**src/rtl/fast_square_step_accumulator.sv**
```systemverilog
`default_nettype none
// +--------------------------------------------------------------------------+
// | fast_square_step_accumulator: per-step I/Q window integrator, tagged     |
// | results on valid/ready.                              Rev 1.0             |
// +--------------------------------------------------------------------------+
module fast_square_step_accumulator #(
  parameter int SAMPLE_WIDTH = 16,
  parameter int ACC_WIDTH    = 32,
  parameter int STEP_WIDTH   = 8
) (
  input  logic                    clock,
  input  logic                    reset_n,
  input  logic [SAMPLE_WIDTH-1:0] sample_i,
  input  logic [SAMPLE_WIDTH-1:0] sample_q,
  input  logic                    sample_strobe,
  input  logic                    rx_record,
  input  logic                    rx_next,
  input  logic                    rx_reset,
  output logic                    result_valid,
  input  logic                    result_ready,
  output logic [STEP_WIDTH-1:0]   result_step,
  output logic [ACC_WIDTH-1:0]    result_sum_i,
  output logic [ACC_WIDTH-1:0]    result_sum_q,
  output logic [15:0]             result_count,
  output logic                    result_sat,
  output logic [7:0]              drop_count
);

  localparam logic [ACC_WIDTH-1:0] c_acc_max = {1'b0, {(ACC_WIDTH-1){1'b1}}};
  localparam logic [ACC_WIDTH-1:0] c_acc_min = {1'b1, {(ACC_WIDTH-1){1'b0}}};
  localparam int                   c_ext     = ACC_WIDTH + 1 - SAMPLE_WIDTH;

  typedef enum logic [0:0] {
    ST_IDLE  = 1'b0,
    ST_ACCUM = 1'b1
  } state_t;

  state_t                  r_state;
  logic [STEP_WIDTH-1:0]   r_step_idx;
  logic [STEP_WIDTH-1:0]   r_window_step;
  logic [ACC_WIDTH-1:0]    r_acc_i;
  logic [ACC_WIDTH-1:0]    r_acc_q;
  logic [15:0]             r_cnt;
  logic                    r_sat_flag;
  logic                    r_result_valid;
  logic [STEP_WIDTH-1:0]   r_result_step;
  logic [ACC_WIDTH-1:0]    r_result_sum_i;
  logic [ACC_WIDTH-1:0]    r_result_sum_q;
  logic [15:0]             r_result_count;
  logic                    r_result_sat;
  logic [7:0]              r_drop_count;

  logic [ACC_WIDTH:0]      w_sum_i_ext;
  logic [ACC_WIDTH:0]      w_sum_q_ext;
  logic                    w_ovf_i;
  logic                    w_ovf_q;
  logic [ACC_WIDTH-1:0]    w_acc_i_next;
  logic [ACC_WIDTH-1:0]    w_acc_q_next;
  logic [15:0]             w_cnt_next;
  logic                    w_accept;

  // One guard bit above the accumulator exposes two's-complement overflow.
  assign w_sum_i_ext = {r_acc_i[ACC_WIDTH-1], r_acc_i}
                     + {{c_ext{sample_i[SAMPLE_WIDTH-1]}}, sample_i};
  assign w_sum_q_ext = {r_acc_q[ACC_WIDTH-1], r_acc_q}
                     + {{c_ext{sample_q[SAMPLE_WIDTH-1]}}, sample_q};
  assign w_ovf_i     = w_sum_i_ext[ACC_WIDTH] ^ w_sum_i_ext[ACC_WIDTH-1];
  assign w_ovf_q     = w_sum_q_ext[ACC_WIDTH] ^ w_sum_q_ext[ACC_WIDTH-1];
  assign w_acc_i_next = w_ovf_i ? (w_sum_i_ext[ACC_WIDTH] ? c_acc_min : c_acc_max)
                                : w_sum_i_ext[ACC_WIDTH-1:0];
  assign w_acc_q_next = w_ovf_q ? (w_sum_q_ext[ACC_WIDTH] ? c_acc_min : c_acc_max)
                                : w_sum_q_ext[ACC_WIDTH-1:0];
  assign w_cnt_next  = (r_cnt == 16'hFFFF) ? r_cnt : r_cnt + 16'd1;
  assign w_accept    = r_result_valid & result_ready;

  always_ff @(posedge clock or negedge reset_n) begin
    if (!reset_n) begin
      r_state        <= ST_IDLE;
      r_step_idx     <= '0;
      r_window_step  <= '0;
      r_acc_i        <= '0;
      r_acc_q        <= '0;
      r_cnt          <= '0;
      r_sat_flag     <= 1'b0;
      r_result_valid <= 1'b0;
      r_result_step  <= '0;
      r_result_sum_i <= '0;
      r_result_sum_q <= '0;
      r_result_count <= '0;
      r_result_sat   <= 1'b0;
      r_drop_count   <= '0;
    end else if (rx_reset) begin
      r_state        <= ST_IDLE;
      r_step_idx     <= '0;
      r_acc_i        <= '0;
      r_acc_q        <= '0;
      r_cnt          <= '0;
      r_sat_flag     <= 1'b0;
      r_result_valid <= 1'b0;
      r_drop_count   <= '0;
    end else begin
      if (rx_next) begin
        r_step_idx <= r_step_idx + 1'b1;
      end
      if (w_accept) begin
        r_result_valid <= 1'b0;
      end

      if (rx_record) begin
        if (r_state == ST_IDLE) begin
          r_state       <= ST_ACCUM;
          r_window_step <= r_step_idx;
        end
        // Accumulators sit at zero in IDLE, so the entry-cycle sample adds cleanly.
        if (sample_strobe) begin
          r_acc_i    <= w_acc_i_next;
          r_acc_q    <= w_acc_q_next;
          r_cnt      <= w_cnt_next;
          r_sat_flag <= r_sat_flag | w_ovf_i | w_ovf_q;
        end
      end else if (r_state == ST_ACCUM) begin
        r_state    <= ST_IDLE;
        r_acc_i    <= '0;
        r_acc_q    <= '0;
        r_cnt      <= '0;
        r_sat_flag <= 1'b0;
        if (!r_result_valid || w_accept) begin
          r_result_valid <= 1'b1;
          r_result_step  <= r_window_step;
          r_result_sum_i <= r_acc_i;
          r_result_sum_q <= r_acc_q;
          r_result_count <= r_cnt;
          r_result_sat   <= r_sat_flag;
        end else if (r_drop_count != 8'hFF) begin
          r_drop_count <= r_drop_count + 8'd1;
        end
      end
    end
  end

  assign result_valid = r_result_valid;
  assign result_step  = r_result_step;
  assign result_sum_i = r_result_sum_i;
  assign result_sum_q = r_result_sum_q;
  assign result_count = r_result_count;
  assign result_sat   = r_result_sat;
  assign drop_count   = r_drop_count;

endmodule
`default_nettype wire

```
**config.mk**
```make
export PLATFORM = ihp-sg13g2
export DESIGN_NAME = fast_square_step_accumulator
export DESIGN_NICKNAME = d
export VERILOG_FILES = /design/src/rtl/fast_square_step_accumulator.sv
export SDC_FILE = /design/constraint.sdc
export NUM_CORES = 1
export LEC_CHECK = 0
export ABC_AREA = 1
export ABC_CLOCK_PERIOD_IN_PS = 2800
export BUFFER_PORTS_ARGS = -buffer_cell sg13g2_buf_2
export CAP_MARGIN = 20
export CORE_MARGIN = 20
export CORE_UTILIZATION = 40
export CTS_CLUSTER_DIAMETER = 40
export DETAILED_ROUTE_END_ITERATION = 10
export GPL_TIMING_DRIVEN = 0
export HOLD_SLACK_MARGIN = 0.06
export PLACE_DENSITY = 0.65
export SLEW_MARGIN = 20
export SYNTH_ARGS = -nofsm -noshare
export SYNTH_HDL_FRONTEND = slang
export SYNTH_SLANG_ARGS = --single-unit
export TNS_END_PERCENT = 5
```
**constraint.sdc**
```tcl
create_clock -name clock -period 2.8 [get_ports clock]
set_clock_uncertainty 0.15 [all_clocks]
set_input_delay 0.28 -clock clock [delete_from_list [all_inputs] [get_ports clock]]
set_output_delay 0.28 -clock clock [all_outputs]
set_load 0.03 [all_outputs]
```
==> results.ini, run 1 <==
[cells_and_area]
stdcell_count=1680
n_antenna_cell=0
final_core_util_pct=48.7
drive_gt1_share_pct=17.4
nNetsFinal=1717
syn2layout_area_growth_pct=18.9

[placed_design]
hpwlAfterDp_um=34000
globalplace.congestion=0.516
placedCellCount=1598
portBuffers=133
dp_slack_ns=-0.333

[drt]
drt_iter0_markers=475
ant_nets=0
drc=0
wl_per_cell_um=25.9
totalWireLength_um=43500
first_pass_iters=5
vias=9761
wl_metal4_um=916
routed.top_layer=Metal4
drt-metal2-wl_um=22500
wl_metal3_um=20100
vias_per_cell=5.81

[floorplanning]
die_x_um=264
start_util_pct=41.0
fp-row-count=58
die_y_um=264
die_area_mm2=0.0699
core_mm2=0.0491
io_pins=137
tap_cells=0

[critical_path]
crit_arrival_ns=2.67
cp-start-kind=register
required_ns=2.89
crit_slowest_cell=dfrbpq_2
slowest_delay_ns=0.19
worst-path-buf-inv=4
path_delay_family=simple AND/OR/NAND/NOR gates
cpMostUsedCell=nand2_2
end_kind=register
critPathMaxFanout=8
critical_path_class=reg -> reg

[logic_synthesis]
syn-mean-instance-area_um2=14.6
synth_nets=1418
syn-cell-area_mm2=0.0201
ys_ff_latch=196
synth.top_cell.area_share_pct=47.7
synth_cell_types=30
synth_largest_area_cell=dfrbpq_1
ys_warn_count=1
yosysSeqAreaShare_pct=47.7
syn_inst=1379
synthTopCellsByArea=dfrbpq_1 48%, nand2_1 10%, o21ai_1 7.2%, a21oi_1 5.7%, inv_1 4.5%

[global_routing]
grt_max_degree=17
grt.total_usage_pct=8.16
grt_first_pass_wirelength_um=66400
grt-ovfl-total=0
grt_pass1_vias=9888
antenna_found_initial=0

[pwr]
p_leak_nw=1720
p_sw_mw=1.59
power_density_mw_per_mm2=324
clkPwrFrac_pct=33.3
p_int_mw=6.17
peakVddDrop_uv=11600
comb_power_share_pct=13.2
seqPwrFrac_pct=53.5
netSwitchingFraction_pct=20.5

[outcome]
outcome=finished, violations left
violations=fanout limit

[timing]
max_slew_margin_pct=85.1
whs_ns=0.129
fmax_mhz=388
worst_pin_slew_ns=0.374
slew_violations=0
setup_viol=0
tns_ns=0
fin_ws_ns=0.221
min_period_ns=2.58
finalCritPeriodShare_pct=92.1
finalHoldViolations=0
drv_fanout=1

[run]
maxCapViolCount=0

[clocking]
clk_pin_slew_ns=0.03
clock_path_buffers=3
clock_tree.root_cell=buf_8
cts_tree=done
clkLatencyLatePin_ns=0.38
cts_num_sinks=196
cts_made_buffers=49
htreeDepth=5

[min_path]
hold_path_class=in -> reg

==> metrics by stage <==
stage	area [um2]	total power [mW]
floorplan	20100	4.84
global placement	21300	5.16
detailed placement	22000	5.18
CTS	23600	7.78
global route	23900	8.03
finish	23900	7.76
==> flip-flops by register name, summed over array words and instances (netlist names) <==
signal,cells
r_acc_i,32
r_acc_q,32
result_sum_i,32
result_sum_q,32
r_cnt,16
result_count,16
drop_count,8
r_step_idx,8
r_window_step,8
result_step,8
r_sat_flag,1
r_state,1
result_sat,1
result_valid,1
==> cell usage after synthesis (all sizes together) <==
cell type and number:
nand2 327, dfrbpq 196, inv 175, o21ai 160, a21oi 128, nor2 104, buf 56, xor2 46
xnor2 41, nand3 39, mux2 33, nand2b 20, nor2b 19, nor3 18, and2 9, nand4 3
a21o 1, a221oi 1, a22oi 1, and3 1, nand3b 1
==> area by class of cell <==
class / count / area, um2
plain buffers: 56 / 719
clock buffers: 49 / 1500
clock inverters: 4 / 21.8
fillers: 2894 / 25200
inverters: 175 / 969
multi-input cells: 952 / 8880
flip-flops and latches: 196 / 9610
repair buffers: 248 / 2240
==> worst paths after layout <==
kind,start,endpoint,slack [ns],cells after the start
setup / recovery,r_acc_q[1],r_acc_q[26],0.22,30
hold / removal,sample_i[0],r_acc_i[1],0.13,5
setup reg to reg,r_acc_q[1],r_acc_q[26],0.22,30
hold reg to reg,result_sum_q[23],result_sum_q[23],0.13,2
max in group asynchronous,reset_n,r_cnt[6],1.36,6
min in group asynchronous,reset_n,result_sum_q[14],0.29,3
==> metal layers <==
layer | vias up | global-route usage, %
Metal1 | 5138 | -
Metal4 | 0 | 0
Metal2 | 4458 | 19.6
Metal3 | 165 | 13.7
Metal5 | - | 0
==> placed cells by master, fill, tap and decap left out, types with 2 or more instances in the layout <==
cell           netlist  routed
nor3_1              18      18
nor2b_1             19      19
buf_16               1      17
and2_1               9       8
dfrbpq_2             0       5
buf_8               15      53
inv_2                6       6
nand3_1             39      39
buf_2                0     137
nand2_1            290     284
dfrbpq_1           196     191
nor2_1              89      87
buf_4                4       9
nand2_2             37      43
nand2b_1            20      20
buf_1               36     129
a21oi_1            126     126
xnor2_1             41      41
mux2_1              32      32
nor2_2              15      17
xor2_1              46      46
inv_1              168     172
a21oi_2              2       2
dlygate4sd3_1        0       8
nand4_1              3       3
o21ai_1            160     160
==> worst min-delay path, cell delays in order <==
cell,delay (ns)
buf_2,0.08
nand2_2,0.04
xnor2_1,0.07
a21oi_1,0.08
o21ai_1,0.06
==> repair_timing <==
| action | CTS | global route |
|---|---|---|
| gates resized for setup | 4 | 36 |
| hold buffers | 8 | 0 |
| pin swaps | 0 | 9 |
| setup buffers | 1 | 20 |
| endpoints found under the setup margin | 10 | 69 |
| endpoints found under the hold margin | 21 | 0 |
==> cell families after synthesis <==
group	share of synthesized area (%)
xor+xnor	6.27
flops	47.7
buf+inv	8.38
compound gates	13.2
mux	2.98
simple gates	21.5
==> power by group through the flow <==
| stage | combinational (mW) | sequential, mW | clock (mW) |
|---|---|---|---|
| after floorplan | 0.569 | 4.27 | 0 |
| after global placement | 0.952 | 4.21 | 0 |
| after detailed placement | 0.995 | 4.19 | 0 |
| after CTS | 1.01 | 4.15 | 2.62 |
| after global routing | 1.13 | 4.17 | 2.73 |
| final | 1.02 | 4.15 | 2.58 |
Note: power is estimated with default switching activity, not from simulation.
==> run 2, diff against run 1 <==
--- a/config.mk
+++ b/config.mk
@@ -9,13 +9,15 @@
 export ABC_CLOCK_PERIOD_IN_PS = 2800
 export BUFFER_PORTS_ARGS = -buffer_cell sg13g2_buf_2
 export CAP_MARGIN = 20
+export CELL_PAD_IN_SITES_DETAIL_PLACEMENT = 1
+export CELL_PAD_IN_SITES_GLOBAL_PLACEMENT = 2
 export CORE_MARGIN = 20
-export CORE_UTILIZATION = 40
+export CORE_UTILIZATION = 38
 export CTS_CLUSTER_DIAMETER = 40
 export DETAILED_ROUTE_END_ITERATION = 10
 export GPL_TIMING_DRIVEN = 0
 export HOLD_SLACK_MARGIN = 0.06
-export PLACE_DENSITY = 0.65
+export PLACE_DENSITY = 0.88
 export SLEW_MARGIN = 20
 export SYNTH_ARGS = -nofsm -noshare
 export SYNTH_HDL_FRONTEND = slang
==> run 2 against run 1 <==
Net effect: the flow still finishes with violations (fanout limit); combinational power is essentially flat; clock power hardly changed; utilization shrank 2.6 points; critical path depth down 2; register-to-register slack gained 0.03 ns; largest cell class unchanged; via count is 0.51% lower; clock-buffer cell count unchanged; cell area rose by 0.42%; critical path type unchanged; routed wire length is 9.6% higher; sequential power hardly changed; hold slack worse by 0.033 ns; power grew 0.78%.
==> results.ini, run 2 (synthesis gave the netlist of run 1 again) <==
[outcome]
outcome=finished, violations left
violations=fanout limit

[global_routing]
grt_first_pass_wirelength_um=73100
grt_max_degree=17
antenna_found_initial=0
grt_pass1_vias=10700
grt.total_usage_pct=8.56
grt-ovfl-total=0

[clocking]
cts_tree=done
clk_pin_slew_ns=0.03
clock_path_buffers=3
clkLatencyLatePin_ns=0.38
htreeDepth=5
clock_tree.root_cell=buf_8
cts_num_sinks=196
cts_made_buffers=49

[floorplanning]
die_area_mm2=0.0730
core_mm2=0.0521
io_pins=137
die_y_um=270
tap_cells=0
die_x_um=270
start_util_pct=38.6
fp-row-count=60

[critical_path]
end_kind=register
slowest_delay_ns=0.20
cpMostUsedCell=nand2_2
critPathMaxFanout=8
required_ns=2.89
cp-start-kind=register
crit_arrival_ns=2.64
path_delay_family=simple AND/OR/NAND/NOR gates
critical_path_class=reg -> reg
crit_slowest_cell=dfrbpq_2
worst-path-buf-inv=3

[timing]
max_slew_margin_pct=85.7
min_period_ns=2.55
tns_ns=0
setup_viol=0
drv_fanout=1
fmax_mhz=392
worst_pin_slew_ns=0.360
slew_violations=0
finalCritPeriodShare_pct=91.2
rsz0062_at_grt=yes
finalHoldViolations=0

[placed_design]
hpwlAfterDp_um=37300
portBuffers=133
globalplace.congestion=0.533
placedCellCount=1599

[drt]
ant_nets=0
vias_per_cell=5.78
totalWireLength_um=47700
drt_iter0_markers=378
vias=9711
drc=0
wl_per_cell_um=28.4
first_pass_iters=4

[cells_and_area]
stdcell_count=1679
seq_area_mm2=0.00961
nNetsFinal=1716
syn2layout_area_growth_pct=19.4
layout_commonest_cell=nand2_1
fillers=3672
multi_input_area_mm2=0.00891
final_core_util_pct=46.1
n_antenna_cell=0
drive_gt1_share_pct=17.7
final_cell_mix=284 x nand2_1, 190 x dfrbpq_1, 172 x inv_1

[pwr]
peakVddDrop_uv=16900
power_mw=7.82
p_leak_nw=1740
power_density_mw_per_mm2=325

[min_path]
hold_path_class=in -> reg

[run]
maxCapViolCount=0

run 2: cell types whose count changed in the layout (fill, tap and decap cells not counted), sizes merged:
cell,previous run,this run
dlygate4sd3,8,7
run 2: final timing paths:
kind                                  start                to  slack, ns  depth (start not counted)
max                              r_acc_i[1]        r_acc_i[6]       0.25                         28
max in group asynchronous           reset_n  result_sum_i[13]       1.16                          6
max reg2reg                      r_acc_i[1]        r_acc_i[6]       0.25                         28
min reg2reg                result_sum_i[16]  result_sum_i[16]       0.14                          2
min in group asynchronous           reset_n  result_sum_q[11]       0.35                          3
min                           sample_strobe         r_cnt[15]        0.1                          5
run 2: per-layer routing:
layer   global-route usage [%]  routed length [um]  share of wire, %
Metal2                    20.4               25100                53
Metal3                    14.4               22200                46
Metal4                  0.0534                 469              0.98
Metal5                       0                   0                 0
run 2: repair_timing:
action                                  in CTS  in global routing
hold buffers                                 7                  0
pin swaps                                    0                 10
resized for setup                            1                 55
endpoints found under the setup margin       1                 75
gates cloned                                 0                  0
hold endpoints to repair                    20                  0
setup buffers                                0                 20
run 2: report_power, final:
group | switching [mW] | internal (mW) | total, mW
sequential | 0.0985 | 4.06 | 4.16
clock | 0.907 | 1.70 | 2.61
combinational | 0.637 | 0.413 | 1.05
total | 1.64 | 6.18 | 7.82
run 2: layout make-up:
cell class	instances	share of cell area, %
buffer	56	2.99
inverter	175	4.03
timing repair buffer	247	9.61
clock inverter	4	0.0905
multi-input combinational	952	37.1
sequential	196	40.0
clock buffer	49	6.25
run 2: through the flow:
step / instance area (um2) / hold slack, ns / worst slack [ns]
after global placement: 21300 / 0.127 / -0.440
final: 24000 / 0.0967 / 0.246
after floorplan: 20100 / 0.118 / 0.535
after CTS: 23600 / 0.0683 / 0.00676
after detailed placement: 22000 / 0.131 / -0.0936
after global routing: 24000 / 0.0941 / -0.0337
run 2: worst min-delay path, cell delays in order:
cell     delay (ns)
buf_2          0.06
nand2_1        0.07
inv_1          0.07
nand2_1        0.04
a21oi_1        0.06
==> run 3, diff against run 2 <==
--- a/config.mk
+++ b/config.mk
@@ -16,8 +16,7 @@
 export CTS_CLUSTER_DIAMETER = 40
 export DETAILED_ROUTE_END_ITERATION = 10
 export GPL_TIMING_DRIVEN = 0
-export HOLD_SLACK_MARGIN = 0.06
-export PLACE_DENSITY = 0.88
+export PLACE_DENSITY = 0.84
 export SLEW_MARGIN = 20
 export SYNTH_ARGS = -nofsm -noshare
 export SYNTH_HDL_FRONTEND = slang
==> run 3 against run 2 <==
Net effect: the flow still finishes with violations (fanout limit); cell area fell by 1.1%; critical path depth increased by 1; combinational power is essentially flat; first-iteration DRC count fell by 15%; global-route usage about the same; clock-buffer cell count did not move; power down 0.26%; hold slack lost 0.040 ns; flip-flop and latch count stayed put; routed wire length is 0.64% lower; die area unchanged; register-to-register slack got worse by 0.04 ns.
==> results.ini, run 3 (synthesis gave the netlist of run 1 again) <==
[outcome]
outcome=finished, violations left
violations=fanout limit

[timing]
fmax_mhz=385
worst_pin_slew_ns=0.382
max_slew_margin_pct=84.8
min_period_ns=2.60
slew_violations=0
setup_viol=0
fin_ws_ns=0.203
finalCritPeriodShare_pct=92.7
drv_fanout=1
finalHoldViolations=0
whs_ns=0.0564
tns_ns=0

[pwr]
power_density_mw_per_mm2=328
power_mw=7.80
p_leak_nw=1750
peakVddDrop_uv=11100

[clocking]
cts_tree=done
clock_tree.root_cell=buf_8
clkLatencyLatePin_ns=0.38
htreeDepth=5
clk_pin_slew_ns=0.03
cts_made_buffers=49
clock_path_buffers=3
cts_num_sinks=196

[critical_path]
path_delay_family=simple AND/OR/NAND/NOR gates
critical_path_class=reg -> reg
required_ns=2.88
critPathMaxFanout=8
cpMostUsedCell=nand2_2
crit_arrival_ns=2.68
end_kind=register
worst-path-buf-inv=3
r2r_slack_ns=0.20
slowest_delay_ns=0.20
crit_slowest_cell=dfrbpq_2
cp-start-kind=register

[global_routing]
grt_pass1_vias=10800
grt_max_degree=17
grt-ovfl-total=0
grt_first_pass_wirelength_um=73500
antenna_found_initial=0
grt.total_usage_pct=8.58

[drt]
vias_per_cell=5.80
drt_iter0_markers=321
wl_per_cell_um=28.5
drt-metal2-wl_um=24800
wl_metal4_um=403
wl_metal3_um=22100
vias=9652
drc=0
totalWireLength_um=47400
first_pass_iters=4
ant_nets=0

[floorplanning]
die_y_um=270
tap_cells=0
die_area_mm2=0.0730
io_pins=137
die_x_um=270
start_util_pct=38.6
core_mm2=0.0521
fp-row-count=60

[run]
maxCapViolCount=0

[placed_design]
portBuffers=133
placedCellCount=1598
hpwlAfterDp_um=37200
dp_slack_ns=-0.119
post_dp_cell_area_mm2=0.0220
globalplace.congestion=0.528

[cells_and_area]
syn2layout_area_growth_pct=18.1
final_core_util_pct=45.6
drive_gt1_share_pct=17.8
stdcell_count=1663
final_cell_mix=285 x nand2_1, 190 x dfrbpq_1, 171 x inv_1
nNetsFinal=1700
finalInstanceArea_mm2=0.0238
n_antenna_cell=0
layout_commonest_cell=nand2_1

[min_path]
hold_path_class=in -> reg

==> run 3: timing repair <==
item                                    4_1_cts  5_1_grt
endpoints found under the setup margin        1       69
setup buffers                                 0        9
gates resized for setup                       1       42
pin swaps                                     0        9
endpoints found under the hold margin         8        0
hold buffers                                  3        0
==> run 3: cell type report <==
cell class	count	area [um2]
sequential	196	9610
clock buffer	49	1500
timing repair buffer	231	2060
clock inverter	4	21.8
multi-input combinational	952	8890
buffer	56	728
fill	3689	28400
inverter	175	971
==> run 3: layer usage <==
layer   up-vias  global-route usage [%]  part of all wire (%)
Metal4        2                  0.0534                  0.85
Metal2     4479                    20.1                    52
Metal5        -                       0                 0.072
Metal1     5108                       -                     -
Metal3       63                    14.7                    47
==> run 3: tightest hold or removal path: cells and delay by family <==
kind | cells | cell delay (ns)
buf+inv | 2 | 0.13
compound gates | 1 | 0.06
simple gates | 1 | 0.07
==> run 3: final timing paths <==
kind / from / end / cells after the start
max: r_acc_q[1] / r_acc_q[19] / 29
min: rx_record / result_valid / 4
max reg2reg: r_acc_q[1] / r_acc_q[19] / 29
min reg2reg: result_sum_q[20] / result_sum_q[20] / 2
max in group asynchronous: reset_n / result_count[11] / 6
min in group asynchronous: reset_n / r_window_step[5] / 3
==> run 3: report_power, final <==
group	switching, mW	total, mW	internal (mW)
clock network	0.912	2.61	1.70
registers	0.0960	4.16	4.06
logic	0.630	1.03	0.398
total	1.64	7.80	6.16
